`src/rtl/accelerator_convolution_arbiter.sv`:
```
// accelerator_convolution_arbiter: round-robin arbiter that lets four gate
//   controllers share one matrix convolution engine, one transaction at a time.
// Latency: request to DONE_OUT is 4 CLK edges minimum (grant, start, wait, done);
//   a new grant is possible every 4 cycles.
// Backpressure: REQ_IN is level-held and re-evaluated only in IDLE; WAIT holds
//   until ENGINE_READY arrives, or until the watchdog expires when it is enabled.
// Optional feature macro: ACCELERATOR_CONVOLUTION_ARBITER_WATCHDOG_EN enables the
//   WAIT-state watchdog (ERROR_OUT pulse after TIMEOUT_CYCLES WAIT cycles).
// Ports:
//   CLK, RST           clock, asynchronous active-high reset (also resets the engine)
//   REQ_IN             per-requester request level
//   DATA_A_IN/B_IN     packed operands, requester n at [n*DATA_SIZE +: DATA_SIZE]
//   GNT_OUT            one-hot grant or zero
//   DONE_OUT           one-cycle completion pulse to the granted requester
//   RESULT_OUT         last captured engine result
//   BUSY_OUT           high whenever the FSM is not in IDLE
//   ERROR_OUT          one-cycle watchdog abort pulse
//   ENGINE_*           start strobe, ready strobe, latched operands, result
module accelerator_convolution_arbiter #(
  parameter int DATA_SIZE      = 64,
  parameter int REQUESTERS     = 4,
  parameter int TIMEOUT_CYCLES = 1024
) (
  input  logic                            CLK,
  input  logic                            RST,
  input  logic [REQUESTERS-1:0]           REQ_IN,
  input  logic [REQUESTERS*DATA_SIZE-1:0] DATA_A_IN,
  input  logic [REQUESTERS*DATA_SIZE-1:0] DATA_B_IN,
  output logic [REQUESTERS-1:0]           GNT_OUT,
  output logic [REQUESTERS-1:0]           DONE_OUT,
  output logic [DATA_SIZE-1:0]            RESULT_OUT,
  output logic                            BUSY_OUT,
  output logic                            ERROR_OUT,
  output logic                            ENGINE_START,
  input  logic                            ENGINE_READY,
  output logic [DATA_SIZE-1:0]            ENGINE_DATA_A,
  output logic [DATA_SIZE-1:0]            ENGINE_DATA_B,
  input  logic [DATA_SIZE-1:0]            ENGINE_DATA_OUT
);

  localparam int IDX_W = $clog2(REQUESTERS);

  typedef enum logic [1:0] {ST_IDLE, ST_START, ST_WAIT, ST_DONE} state_t;

  state_t                  state_q, state_d;
  logic [IDX_W-1:0]        ptr_q, ptr_d;
  logic [IDX_W-1:0]        idx_q, idx_d;
  logic [REQUESTERS-1:0]   gnt_q, gnt_d;
  logic [REQUESTERS-1:0]   done_q, done_d;
  logic                    err_q, err_d;
  logic [DATA_SIZE-1:0]    result_q, result_d;
  logic [DATA_SIZE-1:0]    eng_a_q, eng_a_d;
  logic [DATA_SIZE-1:0]    eng_b_q, eng_b_d;

`ifdef ACCELERATOR_CONVOLUTION_ARBITER_WATCHDOG_EN
  localparam int CNT_W = (TIMEOUT_CYCLES > 1) ? $clog2(TIMEOUT_CYCLES) : 1;
  // Counts completed WAIT cycles; the abort fires in the TIMEOUT_CYCLES-th one.
  logic [CNT_W-1:0]        cnt_q, cnt_d;
`endif

  // Round-robin pick: first asserted request at or after ptr_q, wrapping.
  logic                    pick_vld;
  logic [IDX_W-1:0]        pick_idx;
  logic [IDX_W-1:0]        cand;

  always_comb begin
    pick_vld = 1'b0;
    pick_idx = ptr_q;
    cand     = '0;
    for (int k = 0; k < REQUESTERS; k++) begin
      cand = ptr_q + IDX_W'(k);
      if (!pick_vld && REQ_IN[cand]) begin
        pick_vld = 1'b1;
        pick_idx = cand;
      end
    end
  end

  always_comb begin
    state_d  = state_q;
    ptr_d    = ptr_q;
    idx_d    = idx_q;
    gnt_d    = gnt_q;
    done_d   = '0;
    err_d    = 1'b0;
    result_d = result_q;
    eng_a_d  = eng_a_q;
    eng_b_d  = eng_b_q;
`ifdef ACCELERATOR_CONVOLUTION_ARBITER_WATCHDOG_EN
    cnt_d    = cnt_q;
`endif
    case (state_q)
      ST_IDLE: begin
        if (pick_vld) begin
          state_d         = ST_START;
          idx_d           = pick_idx;
          gnt_d           = '0;
          gnt_d[pick_idx] = 1'b1;
          eng_a_d         = DATA_A_IN[int'(pick_idx)*DATA_SIZE +: DATA_SIZE];
          eng_b_d         = DATA_B_IN[int'(pick_idx)*DATA_SIZE +: DATA_SIZE];
        end
      end
      ST_START: begin
        state_d = ST_WAIT;
`ifdef ACCELERATOR_CONVOLUTION_ARBITER_WATCHDOG_EN
        cnt_d   = '0;
`endif
      end
      ST_WAIT: begin
        // A ready strobe in the expiry cycle still wins over the abort.
        if (ENGINE_READY) begin
          result_d = ENGINE_DATA_OUT;
          state_d  = ST_DONE;
        end
`ifdef ACCELERATOR_CONVOLUTION_ARBITER_WATCHDOG_EN
        else if (cnt_q == CNT_W'(TIMEOUT_CYCLES - 1)) begin
          // Abort straight to IDLE: requester still gets its DONE pulse,
          // RESULT_OUT keeps the previous result.
          err_d   = 1'b1;
          done_d  = gnt_q;
          gnt_d   = '0;
          ptr_d   = idx_q + IDX_W'(1);
          state_d = ST_IDLE;
        end else begin
          cnt_d = cnt_q + CNT_W'(1);
        end
`endif
      end
      ST_DONE: begin
        done_d  = gnt_q;
        gnt_d   = '0;
        ptr_d   = idx_q + IDX_W'(1);
        state_d = ST_IDLE;
      end
      default: state_d = ST_IDLE;
    endcase
  end

  always_ff @(posedge CLK or posedge RST) begin
    if (RST) begin
      state_q  <= ST_IDLE;
      ptr_q    <= '0;
      idx_q    <= '0;
      gnt_q    <= '0;
      done_q   <= '0;
      err_q    <= 1'b0;
      result_q <= '0;
      eng_a_q  <= '0;
      eng_b_q  <= '0;
`ifdef ACCELERATOR_CONVOLUTION_ARBITER_WATCHDOG_EN
      cnt_q    <= '0;
`endif
    end else begin
      state_q  <= state_d;
      ptr_q    <= ptr_d;
      idx_q    <= idx_d;
      gnt_q    <= gnt_d;
      done_q   <= done_d;
      err_q    <= err_d;
      result_q <= result_d;
      eng_a_q  <= eng_a_d;
      eng_b_q  <= eng_b_d;
`ifdef ACCELERATOR_CONVOLUTION_ARBITER_WATCHDOG_EN
      cnt_q    <= cnt_d;
`endif
    end
  end

  assign GNT_OUT       = gnt_q;
  assign DONE_OUT      = done_q;
  assign RESULT_OUT    = result_q;
  assign BUSY_OUT      = (state_q != ST_IDLE);
  assign ENGINE_START  = (state_q == ST_START);
  assign ENGINE_DATA_A = eng_a_q;
  assign ENGINE_DATA_B = eng_b_q;

`ifdef ACCELERATOR_CONVOLUTION_ARBITER_WATCHDOG_EN
  assign ERROR_OUT = err_q;
`else
  assign ERROR_OUT = 1'b0;
  // err_q is never set without the watchdog; these keep the unused pieces referenced.
  logic unused_watchdog;
  assign unused_watchdog = err_q ^ (^TIMEOUT_CYCLES);
`endif

endmodule

```
`config.mk`:
```
export PLATFORM = asap7
export DESIGN_NAME = accelerator_convolution_arbiter
export DESIGN_NICKNAME = d
export VERILOG_FILES = /design/src/rtl/accelerator_convolution_arbiter.sv
export SDC_FILE = /design/constraint.sdc
export NUM_CORES = 1
export LEC_CHECK = 0
export BUFFER_PORTS_ARGS = -buffer_cell BUFx4_ASAP7_75t_R
export CAP_MARGIN = 10
export CORE_ASPECT_RATIO = 0.7
export CORE_UTILIZATION = 25
export CORNER = WC
export DETAILED_ROUTE_END_ITERATION = 12
export SYNTH_ARGS = -nofsm -noshare
export SYNTH_HDL_FRONTEND = slang
export SYNTH_SLANG_ARGS = --single-unit
```
`constraint.sdc`:
```
# times in ps, capacitances in fF
create_clock -name CLK -period 2720 [get_ports CLK]
set_clock_uncertainty 10 [all_clocks]
set_input_delay 544 -clock CLK [delete_from_list [all_inputs] [get_ports CLK]]
set_output_delay 544 -clock CLK [all_outputs]
set_load 5 [all_outputs]
```
==> results of run 1 <==
area by class of cell:
cell class,instances,area share [%]
flip-flops and latches,206,26.9
clock buffers,21,1.73
well taps,228,2.29
repair buffers,810,28.5
tie cells,207,3.11
multi-input cells,1077,34.3
clock inverters,2,0.140
inverters,206,3.11
cell families after synthesis:
| family | share of synthesized area [%] |
|---|---|
| compound gates | 30.6 |
| other cells | 0.0396 |
| xor+xnor | 0.145 |
| flops | 35.3 |
| simple gates | 14.4 |
| buf+inv | 19.5 |
registers in the layout, indices dropped and copies added, names as in the netlist:
register and cells:
state_q 2, GNT_OUT 4, DONE_OUT 4, ENGINE_DATA_A 64, ENGINE_DATA_B 64, ptr_q 2
RESULT_OUT 64, idx_q 2
worst reg2reg max path, delay by kind of cell, from the launching register on:
family | cells | stage delay, ps
buffers and inverters | 2 | 268
flip-flops | 1 | 129
AO/OA/AOI/OAI | 5 | 377
power by group:
group | internal (W) | total, W | switching, W | leakage (nW)
sequential | 0.000125 | 0.000141 | 0.0000150 | 551
clock | 0.0000302 | 0.0000574 | 0.0000271 | 109
combinational | 0.000172 | 0.000365 | 0.000190 | 2500
total | 0.000328 | 0.000564 | 0.000233 | 3160
worst paths after layout:
kind,from,end,slack [ps],depth (start not counted)
setup / recovery,REQ_IN[2],ENGINE_DATA_B[55],1542,9
hold / removal,GNT_OUT[1],GNT_OUT[1],90,2
setup reg to reg,ptr_q[0],ENGINE_DATA_B[55],1901,7
hold reg to reg,GNT_OUT[1],GNT_OUT[1],90,2
max in group asynchronous,RST,ENGINE_DATA_A[26],1867,4
min in group asynchronous,RST,ENGINE_DATA_B[34],456,2
per-stage QoR:
stage	utilization [%]	setup WS [ps]
floorplan	-	1170
global route	33.4	1541
CTS	33.4	1585
global placement	32.7	1466
detailed placement	32.7	1457
finish	33.4	1542
synth_stat cells, drive strengths merged:
master and instances:
OA211 129, TIELO 1, OA21 67, XOR2 2
AO21 512, BUF 300, AO221 1, AND2 9
AO22 1, OA22 1, NOR2 5, OR2 7
AND3 6, NAND2 74, AOI22 1, DFFASRHQN 206
OR3 259, OAI22 1, INV 206, AOI21 2
TIEHI 1
per-layer routing:
layer	global-route usage, %	wire length (um)	vias to the layer above
M6	0.290	26	4
M1	-	-	7241
M5	5.99	927	14
M4	6.15	1250	571
M2	19.6	2850	10400
M3	14.6	3070	1598
M7	0	0	-
==> results.toml, run 1 <==
[synth]
yosys_register_bits = 206
synth_top_cells_by_area = "DFFASRHQNx1_ASAP7_75t_R, AO21x1_ASAP7_75t_R, OR3x1_ASAP7_75t_R, BUFx6f_ASAP7_75t_R, OA211x2_ASAP7_75t_R"
postSynthCellCount = 1791
synth_cell_types = 27
synth_largest_area_cell = "DFFASRHQNx1_ASAP7_75t_R"
yosysSeqAreaShare_pct = 35.3
post_synth.cell_area_avg_um2 = 0.123
synthesized_area_um2 = 221
synth_warnings = 1
synth_largest_type_area_fraction_pct = 35.3

[floorplanning]
floorplan.io_pins = 786
core_outline_area_um2 = 872
die_area_um2 = 1010
chipHeight_um = 26.9
fp.dieW_um = 37.5
placement_row_count = 91
initial_utilization_pct = 25.4

[sta]
unrepaired_setup_endpoints_after_global_routing = "no"
hold_ws_ps = 90.4
setup_viol = 0
hold_viol_final = 0
timing.max_slew.rel_slack_pct = -1.78
tightestPinTransition_ps = 326
timing.setup.tns_ps = 0
min_period_over_period_pct = 43.3
final-max-slew-violation-count = 16
min_cycle_time_layout_ps = 1178
maximum_achievable_frequency_mhz = 849

[cts]
root_buffer = "BUFx8_ASAP7_75t_R"
htree_num_levels = 1
postCtsSetupBuffers = 0
post_cts_sizing_count = 0
post_cts_hold_buffer_count = 0
tritoncts = "built"
insertion_delay_ps = 119
clock_sink_count = 206
tritoncts_buffers = 15
ctsLongestPathBuffers = 3
clk_pin_slew_ps = 22

[final_layout]
fin_cells = 2757
n_fill_cell = 4239
final_cell_mix = "BUFx4_ASAP7_75t_R, AO21x1_ASAP7_75t_R, OR3x1_ASAP7_75t_R"
layout.cells.most_common = "BUFx4_ASAP7_75t_R"
area_of_combinational_cells_with_multiple_inputs_um2 = 99.7
flow.area_growth_from_synthesis_pct = 31.6
antenna_cells_inserted = 0
nNetsFinal = 3106
postLayoutCellArea_um2 = 291
seq_area_um2 = 78.1
ratio_of_cells_with_drive_above_1_in_the_final_layout_pct = 41.6

[global_routing]
grt_pass1_wl_um = 11600
gr-usage-all-layers_pct = 9.24
grt_max_degree = 97
gr_ovfl_total = 0
via_count_of_the_first_global_routing_pass = 18300

[min_path]
hold_class = "reg -> reg"

[pwr]
vdd_drop_max_uv = 579
power_per_cell_area_nw_per_um2 = 1940
finalPower_w = 0.000564
p_leak_nw = 3160

[place]
place_area_um2 = 285
dpl.hpwl_um = 6100
io_buffers = 784
dp.cells = 2734
finalWeightedCongestion = 0.583

[critical_path]
cp-end-kind = "flop"
crit_path_max_fanout = 74
critical_path.n_buffers_inverters = 3
cp.arrival_ps = 1252
worst-setup-path-type = "in -> reg"
crit_chain = "BUFx4 -> OR2x2 -> NOR2x1 -> OA22x2 -> BUFx3 -> BUFx5 -> AO21x1 -> AO21x1 -> OA211x2"
worst_path_max_delay_cell = "BUFx3_ASAP7_75t_R"
worstSetupStartpointType = "input port"
cp_top_family = "buffers and inverters"
critical_path_required_ps = 2794
path_common_cell = "AO21x1_ASAP7_75t_R"
crit_path_max_incr_delay_ps = 134

[drt]
drt.antenna.violating_nets = 0
detail_route.first_pass.iterations = 4
finalWirelength_um = 8120
route.vias.total = 19800
remaining_drc_errors = 0
viasPerCell = 7.19
detail_route.iter0.violations = 448
detail_route.wl_per_cell_um = 2.95

[run_status]
violations = "slew limit"
outcome = "finished with violations"

[job]
maxCapViolCount = 0
Power figures use the tool's default switching activity.
==> run 2, diff against run 1 <==
- clock period: 2720 -> 1211 ps (I/O delays scaled with it)
==> run 2 against run 1 <==
Effect of this change: the flow now finishes without violations; sequential cell count did not move; setup slack got worse by 1100 ps; via count rose by 0.53%; final cell count rose by 0.58%; sequential share of layout area fell by 0.15 points; register-to-register slack got worse by 1400 ps; count of clock-buffer cells in the layout fell by 1; power rose by 130%; clock power rose by 140%; global-route usage rose by 0.18 points; sequential power rose by 120%; largest power group unchanged.
==> results.toml, run 2 (synthesized netlist as in run 1, its figures left out) <==
[critical_path]
worst-setup-path-type = "in -> reg"
crit_path_max_fanout = 44
cp.arrival_ps = 797
critical_path_required_ps = 1285
cp-end-kind = "flop"
worstSetupStartpointType = "input port"

[sta]
timing.max_slew.rel_slack_pct = 20.3
unrepaired_setup_endpoints_after_global_routing = "no"
final-max-slew-violation-count = 0
setup_viol = 0
maximum_achievable_frequency_mhz = 1380
hold_viol_final = 0
min_cycle_time_layout_ps = 723
postLayoutSetupSlackWorst_ps = 488
timing.setup.tns_ps = 0
tightestPinTransition_ps = 255
hold_ws_ps = 92.0
min_period_over_period_pct = 59.7

[run_status]
outcome = "finished, final reports clean"

[floorplanning]
initial_utilization_pct = 25.4
floorplan.io_pins = 786
die_area_um2 = 1010
placement_row_count = 91
chipHeight_um = 26.9
fp.dieW_um = 37.5
core_outline_area_um2 = 872

[drt]
route.vias.total = 19900
viasPerCell = 7.19
finalWirelength_um = 8300
detail_route.iter0.violations = 414
wl_m3_um = 3090
detail_route.first_pass.iterations = 4
remaining_drc_errors = 0
m2_length_um = 2980
drt.antenna.violating_nets = 0
wl_m4_um = 1240
detail_route.wl_per_cell_um = 2.99

[cts]
htree_num_levels = 1
ctsLongestPathBuffers = 3
post_cts_hold_buffer_count = 0
tritoncts = "built"
clock_sink_count = 206
insertion_delay_ps = 121
postCtsSetupBuffers = 0
post_cts_sizing_count = 0
tritoncts_buffers = 14
root_buffer = "BUFx8_ASAP7_75t_R"
clk_pin_slew_ps = 22

[place]
dpl.hpwl_um = 6320
detailedPlace.worstSlack_ps = 379
finalWeightedCongestion = 0.586
io_buffers = 784

[global_routing]
gr_ovfl_total = 0
grt_pass1_wl_um = 11700
grt_max_degree = 91
via_count_of_the_first_global_routing_pass = 18100
gr-usage-all-layers_pct = 9.42

[pwr]
p_leak_nw = 3200
combinationalPowerShare_pct = 64.5
intPower_w = 0.000742
vdd_drop_max_uv = 1100
power_per_cell_area_nw_per_um2 = 4340
power.switching_fraction_pct = 41.3
sequentialPowerShare_pct = 24.9
pwr-share-clk_pct = 10.6
power_switching_w = 0.000525

[job]
maxCapViolCount = 0

[final_layout]
final_cell_mix = "BUFx4_ASAP7_75t_R, AO21x1_ASAP7_75t_R, OR3x1_ASAP7_75t_R"
layout.cells.most_common = "BUFx4_ASAP7_75t_R"
nNetsFinal = 3120
ratio_of_cells_with_drive_above_1_in_the_final_layout_pct = 42.0
area_of_combinational_cells_with_multiple_inputs_um2 = 99.7
seq_area_um2 = 78.1
antenna_cells_inserted = 0
n_fill_cell = 4371
flow.area_growth_from_synthesis_pct = 32.3

[min_path]
hold_class = "reg -> reg"
run 2: cell count changes in the layout (fill, tap and decap cells not counted):
cell,previous run,this run
BUFx6f_ASAP7_75t_R,2,10
BUFx10_ASAP7_75t_R,1,3
BUFx5_ASAP7_75t_R,16,10
BUFx3_ASAP7_75t_R,7,3
CKINVDCx5p33_ASAP7_75t_R,1,0
INVx3_ASAP7_75t_R,0,2
INVx6_ASAP7_75t_R,0,1
BUFx2_ASAP7_75t_R,5,18
BUFx8_ASAP7_75t_R,4,5
run 2: final timing paths:
check	startpoint	end	slack (ps)	depth (start not counted)
worst min-delay path	GNT_OUT[1]	GNT_OUT[1]	92	2
worst max register to register	state_q[1]	ENGINE_DATA_A[1]	519	6
worst min register to register	GNT_OUT[1]	GNT_OUT[1]	92	2
min in group asynchronous	RST	ENGINE_DATA_B[34]	156	2
worst max-delay path	REQ_IN[2]	ENGINE_DATA_A[1]	488	8
max in group asynchronous	RST	ENGINE_DATA_B[5]	815	3
run 2: cell type report:
cell class / instances / area share [%]
Tie cell: 207 / 3.10
Timing Repair Buffer: 825 / 28.8
Multi-Input combinational cell: 1077 / 34.1
Tap cell: 228 / 2.27
Inverter: 206 / 3.11
Sequential cell: 206 / 26.7
Clock inverter: 4 / 0.110
Clock buffer: 20 / 1.82
run 2: metal layers:
layer | track usage, % | up-vias
M3 | 14.4 | 1711
M7 | 0 | -
M5 | 6.21 | 16
M1 | - | 7271
M6 | 0.259 | 2
M2 | 20.8 | 10400
M4 | 5.97 | 568
run 2: per-stage QoR:
stage / power, W / utilization, % / area (um^2) / instances
4_1_cts: 0.00127 / 33.5 / 292 / 2773
5_1_grt: 0.00131 / 33.5 / 292 / 2773
3_5_place_dp: 0.00114 / 32.9 / 287 / 2749
2_1_floorplan: 0.00112 / - / 230 / 1996
3_3_place_gp: 0.00114 / 32.9 / 287 / 2749
6_report: 0.00127 / 33.5 / 292 / 2773
run 2: power groups by stage:
stage          Clock (W)  Sequential, W  Combinational [W]
6_report        0.000135       0.000316           0.000819
5_1_grt         0.000143       0.000320           0.000852
4_1_cts         0.000138       0.000316           0.000820
3_5_place_dp           0       0.000319           0.000818
3_3_place_gp           0       0.000318           0.000820
2_1_floorplan          0       0.000315           0.000801
run 2: critical path: stages:
cell and delay [ps]:
BUFx4_ASAP7_75t_R 41, OR2x2_ASAP7_75t_R 43, NOR2x1_ASAP7_75t_R 31, NOR2x2_ASAP7_75t_R 72, NAND2x2_ASAP7_75t_R 134, BUFx5_ASAP7_75t_R 110
AO21x1_ASAP7_75t_R 47, OA211x2_ASAP7_75t_R 39
